[src/rtl/ula_serial_seq.sv]
// ula_serial_seq: bit-serial 8-bit ADD / SUB / CMP_LE sequencer driving an
// external 1-bit ALU slice through the sl_* port group.
// Optional build macro: ULA_SEQ_FLAGS_EN adds registered carry/zero flags;
// without it carry and zero are tied to 0.
module ula_serial_seq (
  input  logic       clock,
  input  logic       reset,
  input  logic       start,
  input  logic [1:0] op,
  input  logic [7:0] a,
  input  logic [7:0] b,
  output logic       sl_a,
  output logic       sl_b,
  output logic       sl_arit,
  output logic       sl_comp,
  output logic       sl_x1,
  output logic       sl_x2,
  input  logic       sl_ts,
  input  logic       sl_igual,
  input  logic       sl_f0,
  output logic       busy,
  output logic       done,
  output logic [7:0] result,
  output logic       carry,
  output logic       zero
);

  typedef enum logic [1:0] {
    S_IDLE = 2'b00,
    S_RUN  = 2'b01,
    S_DONE = 2'b10
  } state_t;

  typedef enum logic [1:0] {
    OP_ADD = 2'b00,
    OP_SUB = 2'b01,
    OP_CMP = 2'b10,
    OP_RSV = 2'b11
  } op_t;

  state_t     state_q, state_d;
  logic [2:0] cnt_q, cnt_d;
  op_t        op_q, op_d;
  logic [7:0] a_q, a_d;
  logic [7:0] b_q, b_d;
  logic       cy_q, cy_d;     // carry from the previous bit
  logic       eq_q, eq_d;     // equal-so-far for CMP_LE
  logic       dec_q, dec_d;   // latched CMP_LE decision
  logic [7:0] sh_q, sh_d;     // result bits collected LSB-first
  logic [7:0] result_q, result_d;
  logic       carry_d, zero_d;
  logic [2:0] idx;

  // Slice drives: derived only from registered state, never from slice outputs
  always_comb begin
    sl_a    = 1'b0;
    sl_b    = 1'b0;
    sl_arit = 1'b0;
    sl_comp = 1'b0;
    sl_x1   = 1'b0;
    sl_x2   = 1'b0;
    idx     = (op_q == OP_CMP) ? ~cnt_q : cnt_q;
    if (state_q == S_RUN) begin
      case (op_q)
        OP_ADD: begin
          sl_a    = a_q[idx];
          sl_b    = b_q[idx];
          sl_arit = (cnt_q == 3'd0) ? 1'b0 : cy_q;
        end
        OP_SUB: begin
          sl_a    = a_q[idx];
          sl_b    = ~b_q[idx];
          sl_arit = (cnt_q == 3'd0) ? 1'b1 : cy_q;
        end
        OP_CMP: begin
          sl_a    = a_q[idx];
          sl_b    = b_q[idx];
          sl_comp = 1'b1;
          sl_x1   = 1'b1;
          sl_x2   = eq_q;
        end
        default: ;
      endcase
    end
  end

  // Next-state, operand capture and per-bit accumulation
  always_comb begin
    state_d  = state_q;
    cnt_d    = cnt_q;
    op_d     = op_q;
    a_d      = a_q;
    b_d      = b_q;
    cy_d     = cy_q;
    eq_d     = eq_q;
    dec_d    = dec_q;
    sh_d     = sh_q;
    result_d = result_q;
    carry_d  = 1'b0;
    zero_d   = 1'b0;
    case (state_q)
      S_IDLE: begin
        if (start) begin
          state_d = S_RUN;
          cnt_d   = '0;
          op_d    = op_t'(op);
          a_d     = a;
          b_d     = b;
          cy_d    = 1'b0;
          eq_d    = 1'b1;
          dec_d   = 1'b0;
          sh_d    = '0;
        end
      end
      S_RUN: begin
        cnt_d = cnt_q + 3'd1;
        cy_d  = sl_ts;
        eq_d  = eq_q & sl_igual;
        if (eq_q && !sl_igual) dec_d = sl_f0;
        sh_d  = {sl_f0, sh_q[7:1]};
        if (cnt_q == 3'd7) begin
          state_d = S_DONE;
          // Final bit is folded in here so result moves only on DONE entry
          case (op_q)
            OP_ADD, OP_SUB: begin
              result_d = {sl_f0, sh_q[7:1]};
              carry_d  = sl_ts;
            end
            OP_CMP:  result_d = {7'b0, (eq_q & sl_igual) ? 1'b1 : dec_d};
            default: result_d = '0;
          endcase
          zero_d = (result_d == 8'h00);
        end
      end
      S_DONE:  state_d = S_IDLE;
      default: state_d = S_IDLE;
    endcase
  end

  // Sequencer state and datapath registers
  always_ff @(posedge clock or posedge reset) begin
    if (reset) begin
      state_q  <= S_IDLE;
      cnt_q    <= '0;
      op_q     <= OP_ADD;
      a_q      <= '0;
      b_q      <= '0;
      cy_q     <= 1'b0;
      eq_q     <= 1'b0;
      dec_q    <= 1'b0;
      sh_q     <= '0;
      result_q <= '0;
    end else begin
      state_q  <= state_d;
      cnt_q    <= cnt_d;
      op_q     <= op_d;
      a_q      <= a_d;
      b_q      <= b_d;
      cy_q     <= cy_d;
      eq_q     <= eq_d;
      dec_q    <= dec_d;
      sh_q     <= sh_d;
      result_q <= result_d;
    end
  end

`ifdef ULA_SEQ_FLAGS_EN
  logic carry_q, zero_q;

  // Flags load together with result on DONE entry
  always_ff @(posedge clock or posedge reset) begin
    if (reset) begin
      carry_q <= 1'b0;
      zero_q  <= 1'b0;
    end else if (state_q == S_RUN && cnt_q == 3'd7) begin
      carry_q <= carry_d;
      zero_q  <= zero_d;
    end
  end

  assign carry = carry_q;
  assign zero  = zero_q;
`else
  logic unused_flags;
  assign unused_flags = carry_d ^ zero_d;
  assign carry = 1'b0;
  assign zero  = 1'b0;
`endif

  assign busy   = (state_q == S_RUN);
  assign done   = (state_q == S_DONE);
  assign result = result_q;

endmodule

[config.mk]
export PLATFORM = asap7
export DESIGN_NAME = ula_serial_seq
export DESIGN_NICKNAME = d
export VERILOG_FILES = /design/src/rtl/ula_serial_seq.sv
export SDC_FILE = /design/constraint.sdc
export NUM_CORES = 1
export LEC_CHECK = 0
export BUFFER_PORTS_ARGS = -buffer_cell BUFx2_ASAP7_75t_R
export CAP_MARGIN = 20
export CORE_UTILIZATION = 45
export CORNER = BC
export CTS_CLUSTER_SIZE = 12
export DETAILED_ROUTE_END_ITERATION = 16
export GPL_ROUTABILITY_DRIVEN = 0
export PLACE_DENSITY = 0.75
export SYNTH_ARGS = -nofsm -noshare
export SYNTH_HDL_FRONTEND = slang
export SYNTH_SLANG_ARGS = --single-unit
[constraint.sdc]
# times in ps, capacitances in fF
create_clock -name clock -period 250 [get_ports clock]
set_clock_uncertainty 10 [all_clocks]
set_input_delay 50 -clock clock [delete_from_list [all_inputs] [get_ports clock]]
set_output_delay 50 -clock clock [all_outputs]
set_load 0.5 [all_outputs]
[asap7_excerpts/config.mk]
# Some lines of asap7/config.mk
# A value set with ?= is a default, which the design's own settings replace.
export DONT_USE_CELLS          = *x1p*_ASAP7* *xp*_ASAP7*
export DONT_USE_CELLS          += SDF* ICG*
export IO_PLACER_H             ?= M4
export IO_PLACER_V             ?= M5
export MIN_ROUTING_LAYER       ?= M2
export MIN_CLK_ROUTING_LAYER   ?= M4
export MAX_ROUTING_LAYER       ?= M7
[asap7_excerpts/tech.lef]
# Some lines of asap7/lef/asap7_tech_1x_201209.lef
LAYER M1
  TYPE ROUTING ;
  DIRECTION VERTICAL ;
  PITCH 0.036 ;
  WIDTH 0.018 ;
END M1
LAYER M2
  TYPE ROUTING ;
  DIRECTION HORIZONTAL ;
  WIDTH 0.018 ;
  PITCH 0.045 0.036 ;
END M2
LAYER M3
  TYPE ROUTING ;
  DIRECTION VERTICAL ;
  PITCH 0.036 ;
  WIDTH 0.018 ;
END M3
LAYER M4
  TYPE ROUTING ;
  DIRECTION HORIZONTAL ;
  PITCH 0.048 ;
  WIDTH 0.024 ;
END M4
LAYER M5
  TYPE ROUTING ;
  DIRECTION VERTICAL ;
  PITCH 0.048 ;
  WIDTH 0.024 ;
END M5
LAYER M6
  TYPE ROUTING ;
  DIRECTION HORIZONTAL ;
  PITCH 0.064 ;
  WIDTH 0.032 ;
END M6
LAYER M7
  TYPE ROUTING ;
  DIRECTION VERTICAL ;
  PITCH 0.064 ;
  WIDTH 0.032 ;
  TYPE ROUTING ;
  DIRECTION VERTICAL ;
END M7
# Some lines of asap7/lef/asap7sc7p5t_28_R_1x_220121a.lef
SITE asap7sc7p5t
  CLASS CORE ;
  SIZE 0.054 BY 0.270 ;
END asap7sc7p5t
[asap7_excerpts/setRC.tcl]
# Some lines of asap7/setRC.tcl
# Resistance in kohm and capacitance in fF, per um of wire. Final timing uses extracted values instead.
set_layer_rc -layer M2 -resistance 4.62311E-02 -capacitance 1.84542E-01
set_layer_rc -layer M3 -resistance 3.63251E-02 -capacitance 1.53955E-01
set_layer_rc -layer M4 -resistance 2.03083E-02 -capacitance 1.89434E-01
set_layer_rc -layer M5 -resistance 1.93005E-02 -capacitance 1.71593E-01
set_layer_rc -layer M6 -resistance 1.18619E-02 -capacitance 1.76146E-01
set_layer_rc -layer M7 -resistance 1.25311E-02 -capacitance 1.47030E-01
set_wire_rc -signal -resistance 3.23151E-02 -capacitance 1.73323E-01
set_wire_rc -clock -resistance 5.13971E-02 -capacitance 1.44549E-01
[asap7_excerpts/cells.lib]
/* Excerpt of the cell library that the flow read, with its values unchanged. Cells: for some kinds
   of gate, the type with the most instances after synthesis (run 1). It also covers part of the
   worst setup path after synthesis (run 1). Delay tables are given for some arcs of that path.
   Further tables are examples, with their first few index points only. All files have the units and
   conditions of the first. Other cells, attributes and tables are omitted. */
/* asap7/lib/NLDM/asap7sc7p5t_OA_RVT_FF_nldm_211120.lib.gz */
library (asap7sc7p5t_OA_RVT_FF_nldm_211120) {
  delay_model : table_lookup;
  capacitive_load_unit (1,ff);
  leakage_power_unit : "1pW";
  time_unit : "1ps";
  voltage_unit : "1V";
  nom_temperature : 0;
  nom_voltage : 0.77;
  operating_conditions (PVT_0P77V_0C) {
    process : 1;
    temperature : 0;
    voltage : 0.77;
  }
  lu_table_template (delay_template_7x7_x1) {
    variable_1 : input_net_transition;
    variable_2 : total_output_net_capacitance;
  }
  cell (OA21x2_ASAP7_75t_R) {
    area : 0.10206;
    leakage_power () {
      value : 118.393;
    }
    pin (Y) {
      direction : output;
      function : "(A1 * B) + (A2 * B)";
      timing () {
        related_pin : "A1";
        timing_sense : positive_unate;
        timing_type : combinational;
        cell_fall (delay_template_7x7_x1) {
          index_1 ("5, 10, 20, 40, 80, 160, 320");
          index_2 ("1.44, 2.88, 5.76, 11.52, 23.04, 46.08, 92.16");
          values ( \
            "16.9888, 19.4744, 23.5925, 30.8285, 44.4644, 71.2803, 124.764", \
            "18.0556, 20.5361, 24.6566, 31.9028, 45.534, 72.3642, 125.871", \
            "20.2547, 22.7275, 26.8179, 34.0033, 47.6281, 74.5127, 127.923", \
            "23.7309, 26.284, 30.5035, 37.8566, 51.5199, 78.3427, 131.831", \
            "29.0106, 31.7012, 36.047, 43.5237, 57.2979, 84.1206, 137.581", \
            "36.7434, 39.6477, 44.2654, 51.9074, 65.7758, 92.7177, 146.326", \
            "48.0763, 51.3305, 56.2412, 64.256, 78.4745, 105.434, 158.912" \
          );
        }
      }
    }
    pin (A1) {
      direction : input;
      capacitance : 0.618357;
    }
    pin (A2) {
      direction : input;
      capacitance : 0.64849;
    }
    pin (B) {
      direction : input;
      capacitance : 0.636321;
    }
  }
}
/* asap7/lib/NLDM/asap7sc7p5t_SIMPLE_RVT_FF_nldm_211120.lib.gz */
library (asap7sc7p5t_SIMPLE_RVT_FF_nldm_250407) {
  lu_table_template (delay_template_7x7) {
    variable_1 : input_net_transition;
    variable_2 : total_output_net_capacitance;
  }
  cell (AND3x1_ASAP7_75t_R) {
    area : 0.08748;
    pin (Y) {
      direction : output;
      function : "(A * B * C)";
      timing () {
        related_pin : "B";
        timing_sense : positive_unate;
        timing_type : combinational;
        cell_fall (delay_template_7x7) {
          index_1 ("5, 10, 20, 40, 80, 160, 320");
          index_2 ("0.72, 1.44, 2.88, 5.76, 11.52, 23.04, 46.08");
          values ( \
            "10.8454, 12.7687, 16.2732, 23.0114, 36.3537, 62.9726, 116.187", \
            "12.4947, 14.4225, 17.9346, 24.6822, 38.0235, 64.6579, 117.846", \
            "15.1641, 17.1399, 20.6945, 27.4595, 40.8074, 67.4398, 120.656", \
            "18.8253, 20.8739, 24.4796, 31.3095, 44.6898, 71.3303, 124.556", \
            "23.7961, 25.9827, 29.6995, 36.5348, 49.9516, 76.6441, 129.84", \
            "30.5051, 32.9509, 36.8865, 43.797, 57.201, 83.882, 137.18", \
            "39.6131, 42.4419, 46.8065, 54.0405, 67.4472, 94.164, 147.423" \
          );
        }
      }
    }
    pin (A) {
      direction : input;
      capacitance : 0.653322;
    }
    pin (B) {
      direction : input;
      capacitance : 0.612447;
    }
    pin (C) {
      direction : input;
      capacitance : 0.645417;
    }
  }
  cell (NAND2x1_ASAP7_75t_R) {
    area : 0.08748;
    cell_leakage_power : 73.0228;
    leakage_power () {
      value : 73.0228;
    }
    pin (Y) {
      direction : output;
      function : "(!A) + (!B)";
    }
    pin (A) {
      direction : input;
      capacitance : 1.07898;
    }
    pin (B) {
      direction : input;
      capacitance : 1.08055;
    }
  }
  cell (OR4x1_ASAP7_75t_R) {
    area : 0.10206;
    pin (Y) {
      direction : output;
      function : "(A) + (B) + (C) + (D)";
      timing () {
        related_pin : "A";
        timing_sense : positive_unate;
        timing_type : combinational;
        cell_fall (delay_template_7x7) {
          index_1 ("5, 10, 20, 40, 80, 160, 320");
          index_2 ("0.72, 1.44, 2.88, 5.76, 11.52, 23.04, 46.08");
          values ( \
            "21.6998, 24.5747, 29.284, 37.2037, 51.3206, 78.2612, 131.569", \
            "22.7491, 25.6279, 30.3266, 38.2458, 52.3677, 79.3021, 132.608", \
            "25.4538, 28.3186, 33.0125, 40.9382, 55.0602, 81.9959, 135.314", \
            "30.3312, 33.297, 38.0753, 46.0905, 60.2347, 87.1943, 140.498", \
            "37.6556, 40.5978, 45.3613, 53.4889, 67.9403, 95.1434, 148.431", \
            "48.9856, 52.0806, 56.9736, 65.1252, 79.5009, 106.748, 160.398", \
            "67.2928, 70.6477, 75.931, 84.2752, 98.6505, 125.812, 179.486" \
          );
        }
      }
    }
    pin (A) {
      direction : input;
      capacitance : 0.65693;
    }
    pin (B) {
      direction : input;
      capacitance : 0.613645;
    }
    pin (C) {
      direction : input;
      capacitance : 0.612334;
    }
    pin (D) {
      direction : input;
      capacitance : 0.630443;
    }
  }
}
/* asap7/lib/NLDM/asap7sc7p5t_SEQ_RVT_FF_nldm_220123.lib */
library (asap7sc7p5t_SEQ_RVT_FF_nldm_220123) {
  power_lut_template (passive_power_template_7x1) {
    variable_1 : input_transition_time;
  }
  cell (DFFASRHQNx1_ASAP7_75t_R) {
    area : 0.37908;
    leakage_power () {
      value : 190.671;
    }
    pin (QN) {
      direction : output;
      function : "IQN";
    }
    pin (CLK) {
      direction : input;
      capacitance : 0.503152;
      internal_power () {
        when : "(!D * !RESETN * !SETN * !QN)";
        rise_power (passive_power_template_7x1) {
          index_1 ("5, 10, 20");
          values ( \
            "0.3345, 0.32966, 0.324972" \
          );
        }
      }
    }
    pin (D) {
      direction : input;
      capacitance : 0.623429;
    }
    pin (RESETN) {
      direction : input;
      capacitance : 0.802909;
    }
    pin (SETN) {
      direction : input;
      capacitance : 1.16446;
    }
    ff (IQN,IQNN) {
      clear : "!SETN";
      clocked_on : "CLK";
      next_state : "!D";
      preset : "!RESETN";
    }
  }
}
; ---- Cells and area after synthesis (run 1), for the excerpt's cell types
[synth_cell_usage]
columns = lib_cell, n, area_um2
row1 = DFFASRHQNx1, 41, 15.542
row2 = OA21x2, 30, 3.062
row3 = NAND2x1, 26, 2.274
row4 = AND3x1, 6, 0.525
row5 = OR4x1, 4, 0.408
row6 = other types (31), 112, 10.862
row7 = total, 219, 32.674

; ---- Slew, load and delay along the worst setup path after synthesis (run 1)
; OpenSTA, ideal clock, no wires.
[synth_path_start]
path_type = flip-flop to output port
launch_clk_at_ps = 0.0
[synth_path_arcs]
columns = lib_cell, arc, edge_in_out, input_slew_ps, output_load_fF, arc_delay_ps, out_arrival_ps
row1 = DFFASRHQNx1, CLK->QN, rise->rise, 0.0, 4.94, 51.7, 51.7
row2 = INVx1, A->Y, rise->fall, 39.2, 3.72, 21.0, 72.7
row3 = OA211x2, B->Y, fall->fall, 26.5, 0.62, 30.9, 103.6
row4 = OA21x2, A1->Y, fall->fall, 9.2, 0.66, 16.5, 120.1
row5 = OR4x1, A->Y, fall->fall, 6.2, 1.84, 26.1, 146.2
row6 = AND3x1, B->Y, fall->fall, 15.7, 1.36, 15.7, 162.0
row7 = NOR3x1, C->Y, fall->rise, 9.2, 0.50, 9.1, 171.1
[synth_path_end]
t_arrival_ps = 171.1
required_time_ps = 190.0
path_slack_ps = 18.9

==> metrics.md, run 1 <==
| Metric | Value |
|---|---|
| Detailed Route Iter0 Violations | 66 |
| Register area share after synthesis | 47.57% |
| Overall power | 1.486 mW |
| Cells after synthesis | 219 |
| Mean Syn Cell Area | 0.1492 sq um |
| H-tree levels | 2 |
| Port Buffers | 39 |
| Peak supply drop | 7.635 mV |
| Failing checks | negative setup slack |
| Fmax | 3421 MHz |
| Synth async-reset ratio | 100.0% |
| Global route overflow | 0 |
| DR WL/cell | 1.609 um |
| Number of synthesized register bits | 41 |
| Crit start category | flop |
| Top cell type's share of synthesized area | 47.57% |
| Die area | 110.7 sq um |
| Detailed Place HPWL | 445.2 um |
| Gr usage total | 6.693% |
| Chip Height | 10.52 um |
| CTS root buf | BUFx2 |
| Rows | 31 |
| Warnings, synthesis | 1 |
| Post-Syn Area | 32.67 sq um |
| Final ANT Viol Nets | 0 |
| Multi-input gate area | 14.52 sq um |
| Layout fillers | 390 |
| Post-synth top area cell | DFFASRHQNx1 |
| Finish-stage setup viols | 3 |
| Vias in the first global route | 2072 |
| Largest net degree at the start of global routing | 42 |
| Die width | 10.52 um |
| Slew margin rel. | 71.39% |
| Nets | 342 |
| Core Box Area | 70.96 sq um |
| Critical Path AT | 232 ps |
| Fin util | 58.29% |
| TritonCTS clock tree | built |
| Initial DRT Pass Iterations | 4 |
| Reg area | 15.54 sq um |
| Routed WL | 613 um |
| Critical path class | flop to output port |
| Static Leakage | 20.12 nW |
| Count leader, synth | DFFASRHQNx1 |
| Worst-skew pair later-pin latency | 40 ps |
| Req. time, crit path | 190 ps |
| Post-synth top cells | DFFASRHQNx1, OA21x2, NAND2x1 |
| CTS Buffer Depth | 2 |
| Crit share post-route | 116.9% |
| Setup slack after layout | -42.29 ps |
| Clock Pin Slew Worst Setup and Hold Paths | 27 ps |
| CP max FO | 9 |
| P&R area growth vs syn | 26.59% |
| Vias | 2319 |
| Routed vias/inst | 6.087 |
| Final hold violations | 0 |
| Largest cells by area after synthesis | DFFASRHQNx1, OA21x2, NAND2x1 |
| Worst min path class | primary input to flop |
| Pwr/cell area | 35930 nW/um^2 |
| Layout cell share with drive strength beyond 1 | 41.38% |
| Ant diodes | 0 |
| Post-layout min period | 292.3 ps |
| Max-slew violations | 0 |
| RSZ-0062 raised after global routing | true |
| Clock sink count | 41 |
| IO Pins | 42 |
| First-pass GRT wire length | 962 um |
| Worst-Margin Slew | 91.56 ps |
| DR DRC count | 0 |
| Distinct cell type count after synthesis | 36 |
| Hold_buf cts | 0 |
| Ys flop type | DFFASRHQNx1 |
| CTS Buf Count | 5 |
| Max-cap violation count | 0 |
| Setup crit end kind | output port |
| Outcome | finished, violations left |
| Starting Density | 46.05% |
cell type report:
class / count / share of cell area, %
Clock inverter: 1 / 0.1762
Tie cell: 43 / 4.547
Tap cell: 62 / 4.371
Inverter: 24 / 3.102
Clock buffer: 7 / 1.480
Sequential cell: 41 / 37.57
Timing Repair inverter: 1 / 0.2115
Timing Repair Buffer: 66 / 13.43
Multi-Input combinational cell: 136 / 35.11
repair_timing:
action                                  in CTS  in global routing
gates cloned                                 0                  2
pin swaps                                    1                  1
gates resized for setup                      4                  4
endpoints found under the setup margin       3                  6
setup buffers                                4                  7
endpoints found under the hold margin        0                  0
registers in the layout, summed over array words and instances, names as in the netlist:
signal,count
a_q,8
eq_q,1
dec_q,1
sh_q,7
op_q,2
result,8
state_q,2
cnt_q,3
cy_q,1
b_q,8
power breakdown:
group / total [mW] / internal [mW] / leakage, nW / switching, mW
clock: 0.133 / 0.0524 / 0.462 / 0.0810
sequential: 0.495 / 0.391 / 4.76 / 0.104
combinational: 0.858 / 0.468 / 14.9 / 0.390
total: 1.49 / 0.912 / 20.1 / 0.575
stage by stage:
| stage | TNS, ps | worst slack [ps] | hold WS [ps] | instance area, sq um | instances |
|---|---|---|---|---|---|
| 6_report | -87.04 | -42.29 | 10.97 | 41.36 | 381 |
| 3_3_place_gp | 0 | 2.655 | 28.57 | 39.29 | 360 |
| 5_1_grt | -106.5 | -48.58 | 8.704 | 41.36 | 381 |
| 2_1_floorplan | 0 | 18.95 | 27.45 | 34.47 | 260 |
| 3_5_place_dp | 0 | 0.9153 | 29.05 | 39.29 | 360 |
| 4_1_cts | -86.68 | -41.74 | 10.31 | 40.53 | 372 |
layout by cell type (no fill, tap or decap), types with 5 or more instances in the layout:
cell type,Yosys,routed
AND2x2,7,7
AND3x1,6,6
AO21x1,7,7
AOI21x1,5,5
BUFx2,10,45
BUFx3,3,21
BUFx6f,1,6
DFFASRHQNx1,41,41
INVx1,21,20
NAND2x1,26,26
OA21x2,30,30
OAI22x1,15,15
OR3x1,10,10
TIEHIx1,1,41
worst paths after layout:
path                                          to                  start  cells past startpoint  slack (ps)
min reg2reg                result[2]$_DFFE_PP0P_  result[2]$_DFFE_PP0P_                      1          29
max                                         sl_a   cnt_q[0]$_DFFE_PP0P_                      7         -42
min in group asynchronous  result[7]$_DFFE_PP0P_                  reset                      3          22
max in group asynchronous     a_q[3]$_DFFE_PP0P_                  reset                      3         182
min                             cy_q$_DFFE_PP0P_                  sl_ts                      2          11
max reg2reg                result[4]$_DFFE_PP0P_   cnt_q[1]$_DFFE_PP0P_                      6          42
logic make-up after synthesis:
logic type             synth area share (%)
AO/OA/AOI/OAI                         24.63
AND/OR/NAND/NOR                       19.14
buffers and inverters                 7.898
flip-flops                            47.57
other                                0.2677
XOR/XNOR                             0.4909
worst max-delay path, stage by stage (launching register included):
cell and delay (ps):
DFFASRHQNx1 55, BUFx6f 21, OR4x1 30, AND2x2 17
OA22x2 17, OA211x2 25, AOI211x1 11, BUFx2 15
per-layer routing:
layer | global-route usage [%] | wire (um)
M7 | 0 | 0
M6 | 0 | 0
M5 | 2.333 | 25
M4 | 1.910 | 53
M3 | 12.23 | 288
M2 | 16.51 | 246
(Power assumes the default switching activity.)
==> inputs of run 2 (changes only) <==
- CORE_MARGIN: unset -> 2
- CORE_UTILIZATION: 45 -> 47
- PLACE_DENSITY: 0.75 -> 0.78
==> run 2 against run 1 <==
The flow still finishes with violations (negative setup slack). Total power increased by 0.35%. Fmax increased by 1.2%. Worst hold slack got worse by 3.6 ps. Utilization increased by 3.9 points. Wire length increased by 6.2%. Design area increased by 0.56%. Critical path type unchanged. Global-route usage decreased by 1.4 points.
==> metrics.md, run 2 (synthesis gave the netlist of run 1 again) <==
| Metric | Value |
|---|---|
| Outcome | finished, violations left |
| Failing checks | negative setup slack |
| CTS Buffer Depth | 2 (unchanged) |
| Core Box Area | 66.92 sq um (-5.7%) |
| Worst-Margin Slew | 90.15 ps (-1.413 ps) |
| Critical Path AT | 229 ps (-4 ps) |
| P&R area growth vs syn | 27.31% |
| Chip Height | 12.34 um (+17%) |
| Crit start category | flop |
| Req. time, crit path | 190 ps (about the same) |
| Layout cell share with drive strength beyond 1 | 42.41% (+1.0 points) |
| Gr usage total | 5.307% (-1.4 points) |
| Critical path class | flop to output port |
| CP cell instances | BUFx6f -> INVx4 -> OR4x1 -> AND2x2 -> OA22x2 -> OA211x2 -> AOI211x1 -> BUFx2 |
| Post-layout min period | 288.7 ps (-3.558 ps) |
| Worst min path class | primary input to flop |
| Fmax | 3463 MHz (+1.2%) |
| Final ANT Viol Nets | 0 (unchanged) |
| Initial DRT Pass Iterations | 3 (-1) |
| DR DRC count | 0 (unchanged) |
| RSZ-0062 raised after global routing | true |
| Most frequent cells in the layout | BUFx2, DFFASRHQNx1, TIEHIx1 |
| Die area | 152.2 sq um (+38%) |
| Vias | 2388 (+3.0%) |
| Final hold violations | 0 (unchanged) |
| Routed WL | 651 um (+6.2%) |
| H-tree levels | 2 (unchanged) |
| Hold_ws | 7.407 ps (-3.560 ps) |
| Crit share post-route | 115.5% (-1.4 points) |
| Slew margin rel. | 71.83% (+0.44 points) |
| IO Pins | 42 (unchanged) |
| Port Buffers | 39 (unchanged) |
| R2R Setup Slk | 37 ps (-5 ps) |
| Overall power | 1.491 mW (+0.35%) |
| CP max FO | 8 (-1) |
| Vias in the first global route | 2184 (+5.4%) |
| Static Leakage | 20.60 nW (+2.4%) |
| DR WL/cell | 1.700 um (+5.6%) |
| Ant diodes | 0 (unchanged) |
| Max-cap violation count | 0 (unchanged) |
| CTS Buf Count | 5 (unchanged) |
| Worst path top cell family by delay | compound AO/OA/AOI/OAI gates |
| Clock Pin Slew Worst Setup and Hold Paths | 31 ps (+4 ps) |
| Rows | 30 (-3.2%) |
| Commonest non-fill, non-tap cell in the layout | BUFx2 |
| Nets | 346 (+1.2%) |
| Worst-skew pair later-pin latency | 42 ps (+2 ps) |
| Finish-stage setup viols | 3 (unchanged) |
| Buf+Inv Stages, Crit Path | 3 (+1) |
| Max-slew violations | 0 (unchanged) |
| Pwr/cell area | 35860 nW/um^2 (-0.21%) |
| Setup slack after layout | -38.73 ps (+3.558 ps) |
| Detailed Route Iter0 Violations | 70 (+6.1%) |
| Setup crit end kind | output port |
| Die width | 12.34 um (+17%) |
| CP peak stage delay | 46 ps (-9 ps) |
| Starting Density | 48.82% (+2.8 points) |
| CTS root buf | BUFx2 |
| Detailed Place HPWL | 476.8 um (+7.1%) |
| First-pass GRT wire length | 1.069 mm (+11%) |
| Slowest CP cell | DFFASRHQNx1 |
| TritonCTS clock tree | built |
| Global route overflow | 0 (unchanged) |
| Routed vias/inst | 6.235 (+2.4%) |
| Clock sink count | 41 (unchanged) |
| Peak supply drop | 7.714 mV (+1.0%) |
| Largest net degree at the start of global routing | 42 (unchanged) |
[run 2: cell count changes in the layout (fill, tap and decap cells not counted), sizes merged]
cell | previous run | this run
INV | 26 | 27
BUF | 73 | 76
[run 2: timing repair]
| item | in CTS | in global routing |
|---|---|---|
| endpoints found under the setup margin | 6 | 5 |
| hold buffers | 0 | 0 |
| endpoints found under the hold margin | 0 | 0 |
| resized for setup | 6 | 4 |
| pin swaps | 7 | 6 |
| setup buffers | 12 | 7 |
| cloned | 1 | 0 |
[run 2: per-layer routing]
layer | track usage (%) | wire length [um] | up-vias
M7 | 0 | 0 | -
M6 | 0 | 0 | 0
M5 | 2.292 | 40 | 0
M4 | 1.578 | 69 | 32
M3 | 10.00 | 309 | 161
M2 | 12.14 | 232 | 1288
M1 | - | - | 907
[run 2: where the power goes]
group	internal [mW]	switching (mW)
Clock	0.0358	0.0887
Combinational	0.479	0.398
Sequential	0.391	0.0989
Total	0.906	0.586
[run 2: layout make-up]
| class | instances | area, sq um |
|---|---|---|
| clock buffers | 5 | 0.3645 |
| clock inverters | 3 | 0.2624 |
| fillers | 351 | 25.33 |
| inverters | 24 | 1.283 |
| multi-input cells | 136 | 14.54 |
| flip-flops and latches | 41 | 15.54 |
| well taps | 60 | 1.750 |
| tie cells | 43 | 1.881 |
| repair buffers | 71 | 5.978 |
[run 2: final timing paths]
check | start | cells after the start | to
worst max-delay path | cnt_q[1]$_DFFE_PP0P_ | 8 | sl_a
worst min-delay path | sl_ts | 2 | cy_q$_DFFE_PP0P_
worst max register to register | cnt_q[1]$_DFFE_PP0P_ | 6 | result[6]$_DFFE_PP0P_
worst min register to register | result[7]$_DFFE_PP0P_ | 1 | result[7]$_DFFE_PP0P_
max in group asynchronous | reset | 3 | a_q[2]$_DFFE_PP0P_
min in group asynchronous | reset | 3 | result[7]$_DFFE_PP0P_
[run 2: per-stage QoR]
step / setup WS, ps / cells / util (%) / cell area (sq um) / TNS [ps]
final: -38.73 / 383 / 62.16 / 41.60 / -97.43
after global routing: -46.43 / 383 / 62.16 / 41.60 / -119.1
after CTS: -42.16 / 376 / 61.13 / 40.91 / -100.7
after detailed placement: 1.412 / 355 / 58.24 / 38.97 / 0
after global placement: 3.882 / 355 / 58.24 / 38.97 / 0
after floorplan: 18.95 / 260 / - / 34.47 / 0
[run 2: worst reg2reg max path: cells and delay by family, from the launching register on]
family,cells,stage delay [ps]
and+or+nand+nor,2,68
buffers and inverters,3,56
DFF,1,47
AOI/OAI and AO/OA,1,19
==> inputs of run 3 (changes only) <==
- ABC_CLOCK_PERIOD_IN_PS: unset -> 290
- clock period: 250 -> 290 ps (I/O delays scaled with it)
==> run 3 against run 2 <==
The run still ends with negative setup slack unresolved. First-iteration DRC count decreased by 1.4%. Worst setup slack improved by 33 ps. Design area decreased by 1.6%. Sequential power decreased by 13%. Worst hold slack improved by 11 ps. Flip-flop and latch count unchanged. Critical endpoint is now sl_b.
==> metrics.md, run 3 (synthesis gave the netlist of run 1 again) <==
| Metric | Value |
|---|---|
| Clock Pin Slew Worst Setup and Hold Paths | 26 ps (-5 ps) |
| First-pass GRT wire length | 1.027 mm (-3.9%) |
| Final ANT Viol Nets | 0 (unchanged) |
| Req. time, crit path | 222 ps (+32 ps) |
| Worst-skew pair later-pin latency | 39 ps (-3 ps) |
| CP max FO | 7 (-1) |
| Fmax | 3378 MHz |
| Critical Path AT | 228 ps (about the same) |
| Layout fillers | 361 (+2.8%) |
| Vias in the first global route | 2062 (-5.6%) |
| Starting Density | 48.82% (unchanged) |
| Clock sink count | 41 (unchanged) |
| Rows | 30 (unchanged) |
| Outcome | finished, violations left |
| Crit start category | flop |
| Peak supply drop | 6.077 mV (-21%) |
| Hold_buf cts | 0 (unchanged) |
| Finish-stage setup viols | 2 (-1) |
| GRT Max-Usage Layer | M2 |
| M2 GRT Util | 11.62% (-0.52 points) |
| Max-slew violations | 0 (unchanged) |
| Failing checks | negative setup slack |
| IO Pins | 42 (unchanged) |
| Max-cap violation count | 0 (unchanged) |
| Pwr/cell area | 30890 nW/um^2 (-14%) |
| DR DRC count | 0 (unchanged) |
| Post-layout min period | 296.0 ps |
| TritonCTS clock tree | built |
| Die width | 12.34 um (unchanged) |
| H-tree levels | 2 (unchanged) |
| Worst min path class | primary input to flop |
| Chip Height | 12.34 um (unchanged) |
| CTS root buf | BUFx2 |
| CTS Buffer Depth | 2 (unchanged) |
| Layout cell share with drive strength beyond 1 | 41.14% (-1.3 points) |
| M3 Usage GRT | 9.741% (-0.26 points) |
| Worst-Margin Slew | 93.81 ps (+3.662 ps) |
| Initial DRT Pass Iterations | 2 (-1) |
| Commonest non-fill, non-tap cell in the layout | BUFx2 |
| Global route overflow | 0 (unchanged) |
| Core Box Area | 66.92 sq um (unchanged) |
| Crit share post-route | 102.1% |
| Nets | 340 (-1.7%) |
| CTS Buf Count | 5 (unchanged) |
| Routed vias/inst | 6.072 (-2.6%) |
| Grt M4 use | 1.368% (-0.21 points) |
| RSZ-0062 raised after global routing | true |
| Gr usage total | 5.147% (-0.16 points) |
| Critical path class | flop to output port |
| DR WL/cell | 1.737 um (+2.2%) |
| Vias | 2283 (-4.4%) |
| Setup slack after layout | -5.994 ps (+32.74 ps) |
| Slew margin rel. | 70.68% (-1.1 points) |
| Port Buffers | 39 (unchanged) |
| Detailed Place HPWL | 477.6 um (+0.17%) |
| Routed WL | 653 um (+0.31%) |
| Most frequent cells in the layout | BUFx2, DFFASRHQNx1, TIEHIx1 |
| Setup crit end kind | output port |
| Detailed Route Iter0 Violations | 69 (-1.4%) |
| Static Leakage | 19.71 nW (-4.3%) |
| Ant diodes | 0 (unchanged) |
| Largest net degree at the start of global routing | 42 (unchanged) |
| Die area | 152.2 sq um (unchanged) |
| Hold_ws | 18.72 ps (+11.31 ps) |
| Pre-CTS setup slack | 16.11 ps (+14.70 ps) |
| Final hold violations | 0 (unchanged) |
| P&R area growth vs syn | 25.21% |
[run 3: changes by cell type in the layout (fill, tap and decap cells not counted), sizes merged]
cell	previous run	this run
BUF	76	71
INV	27	25
[run 3: path summary, 6_finish.rpt]
| path | from | cells after the start | slack (ps) | to |
|---|---|---|---|---|
| hold / removal | sl_ts | 2 | 19 | cy_q$_DFFE_PP0P_ |
| setup reg to reg | state_q[0]$_DFFE_PP0P_ | 5 | 79 | result[0]$_DFFE_PP0P_ |
| min in group asynchronous | reset | 3 | 32 | result[7]$_DFFE_PP0P_ |
| max in group asynchronous | reset | 3 | 211 | a_q[5]$_DFFE_PP0P_ |
| setup / recovery | op_q[1]$_DFFE_PP0P_ | 8 | -6 | sl_b |
| hold reg to reg | result[7]$_DFFE_PP0P_ | 1 | 28 | result[7]$_DFFE_PP0P_ |
[run 3: critical path, stage by stage, from the launching register on]
cell	delay, ps
DFFASRHQNx1	49
BUFx6f	20
BUFx6f	14
OA211x2	21
OA21x2	17
OR4x1	29
AOI21x1	12
NOR3x1	11
BUFx3	15
[run 3: timing repair]
| action | CTS | global route |
|---|---|---|
| pin swaps | 5 | 4 |
| gates cloned | 1 | 0 |
| setup endpoints to repair | 2 | 2 |
| gates resized for setup | 7 | 3 |
| setup buffers | 14 | 3 |
[run 3: per-stage QoR]
stage	total power, mW	setup TNS, ps	area (sq um)	utilization [%]	instances
6_report	1.264	-10.16	40.91	61.13	376
5_1_grt	1.307	-28.03	40.91	61.13	376
4_1_cts	1.249	-14.94	40.61	60.68	373
3_5_place_dp	1.071	0	38.39	57.36	351
3_3_place_gp	1.063	0	38.39	57.36	351
2_1_floorplan	0.9822	0	34.47	-	260
[run 3: final cells by class]
class,instances,area [sq um],area share [%]
clock buffer,6,0.5395,1.319
clock inverter,1,0.08748,0.2138
inverter,24,1.268,3.100
multi-input combinational,136,14.49,35.42
sequential,41,15.54,37.99
tap,60,1.750,4.277
tie,43,1.881,4.597
timing repair buffer,65,5.351,13.08
[run 3: power breakdown]
| group | internal [mW] | total [mW] | switching [mW] | leakage [nW] |
|---|---|---|---|---|
| Clock | 0.0412 | 0.109 | 0.0679 | 0.435 |
| Combinational | 0.395 | 0.728 | 0.333 | 14.5 |
| Sequential | 0.337 | 0.427 | 0.0895 | 4.76 |
| Total | 0.774 | 1.26 | 0.490 | 19.7 |
[run 3: routing by layer]
metal,wire length [um],vias up
M3,308,119
M4,45,31
M5,47,0
M2,252,1239
M1,-,894
M7,0,-
M6,0,0
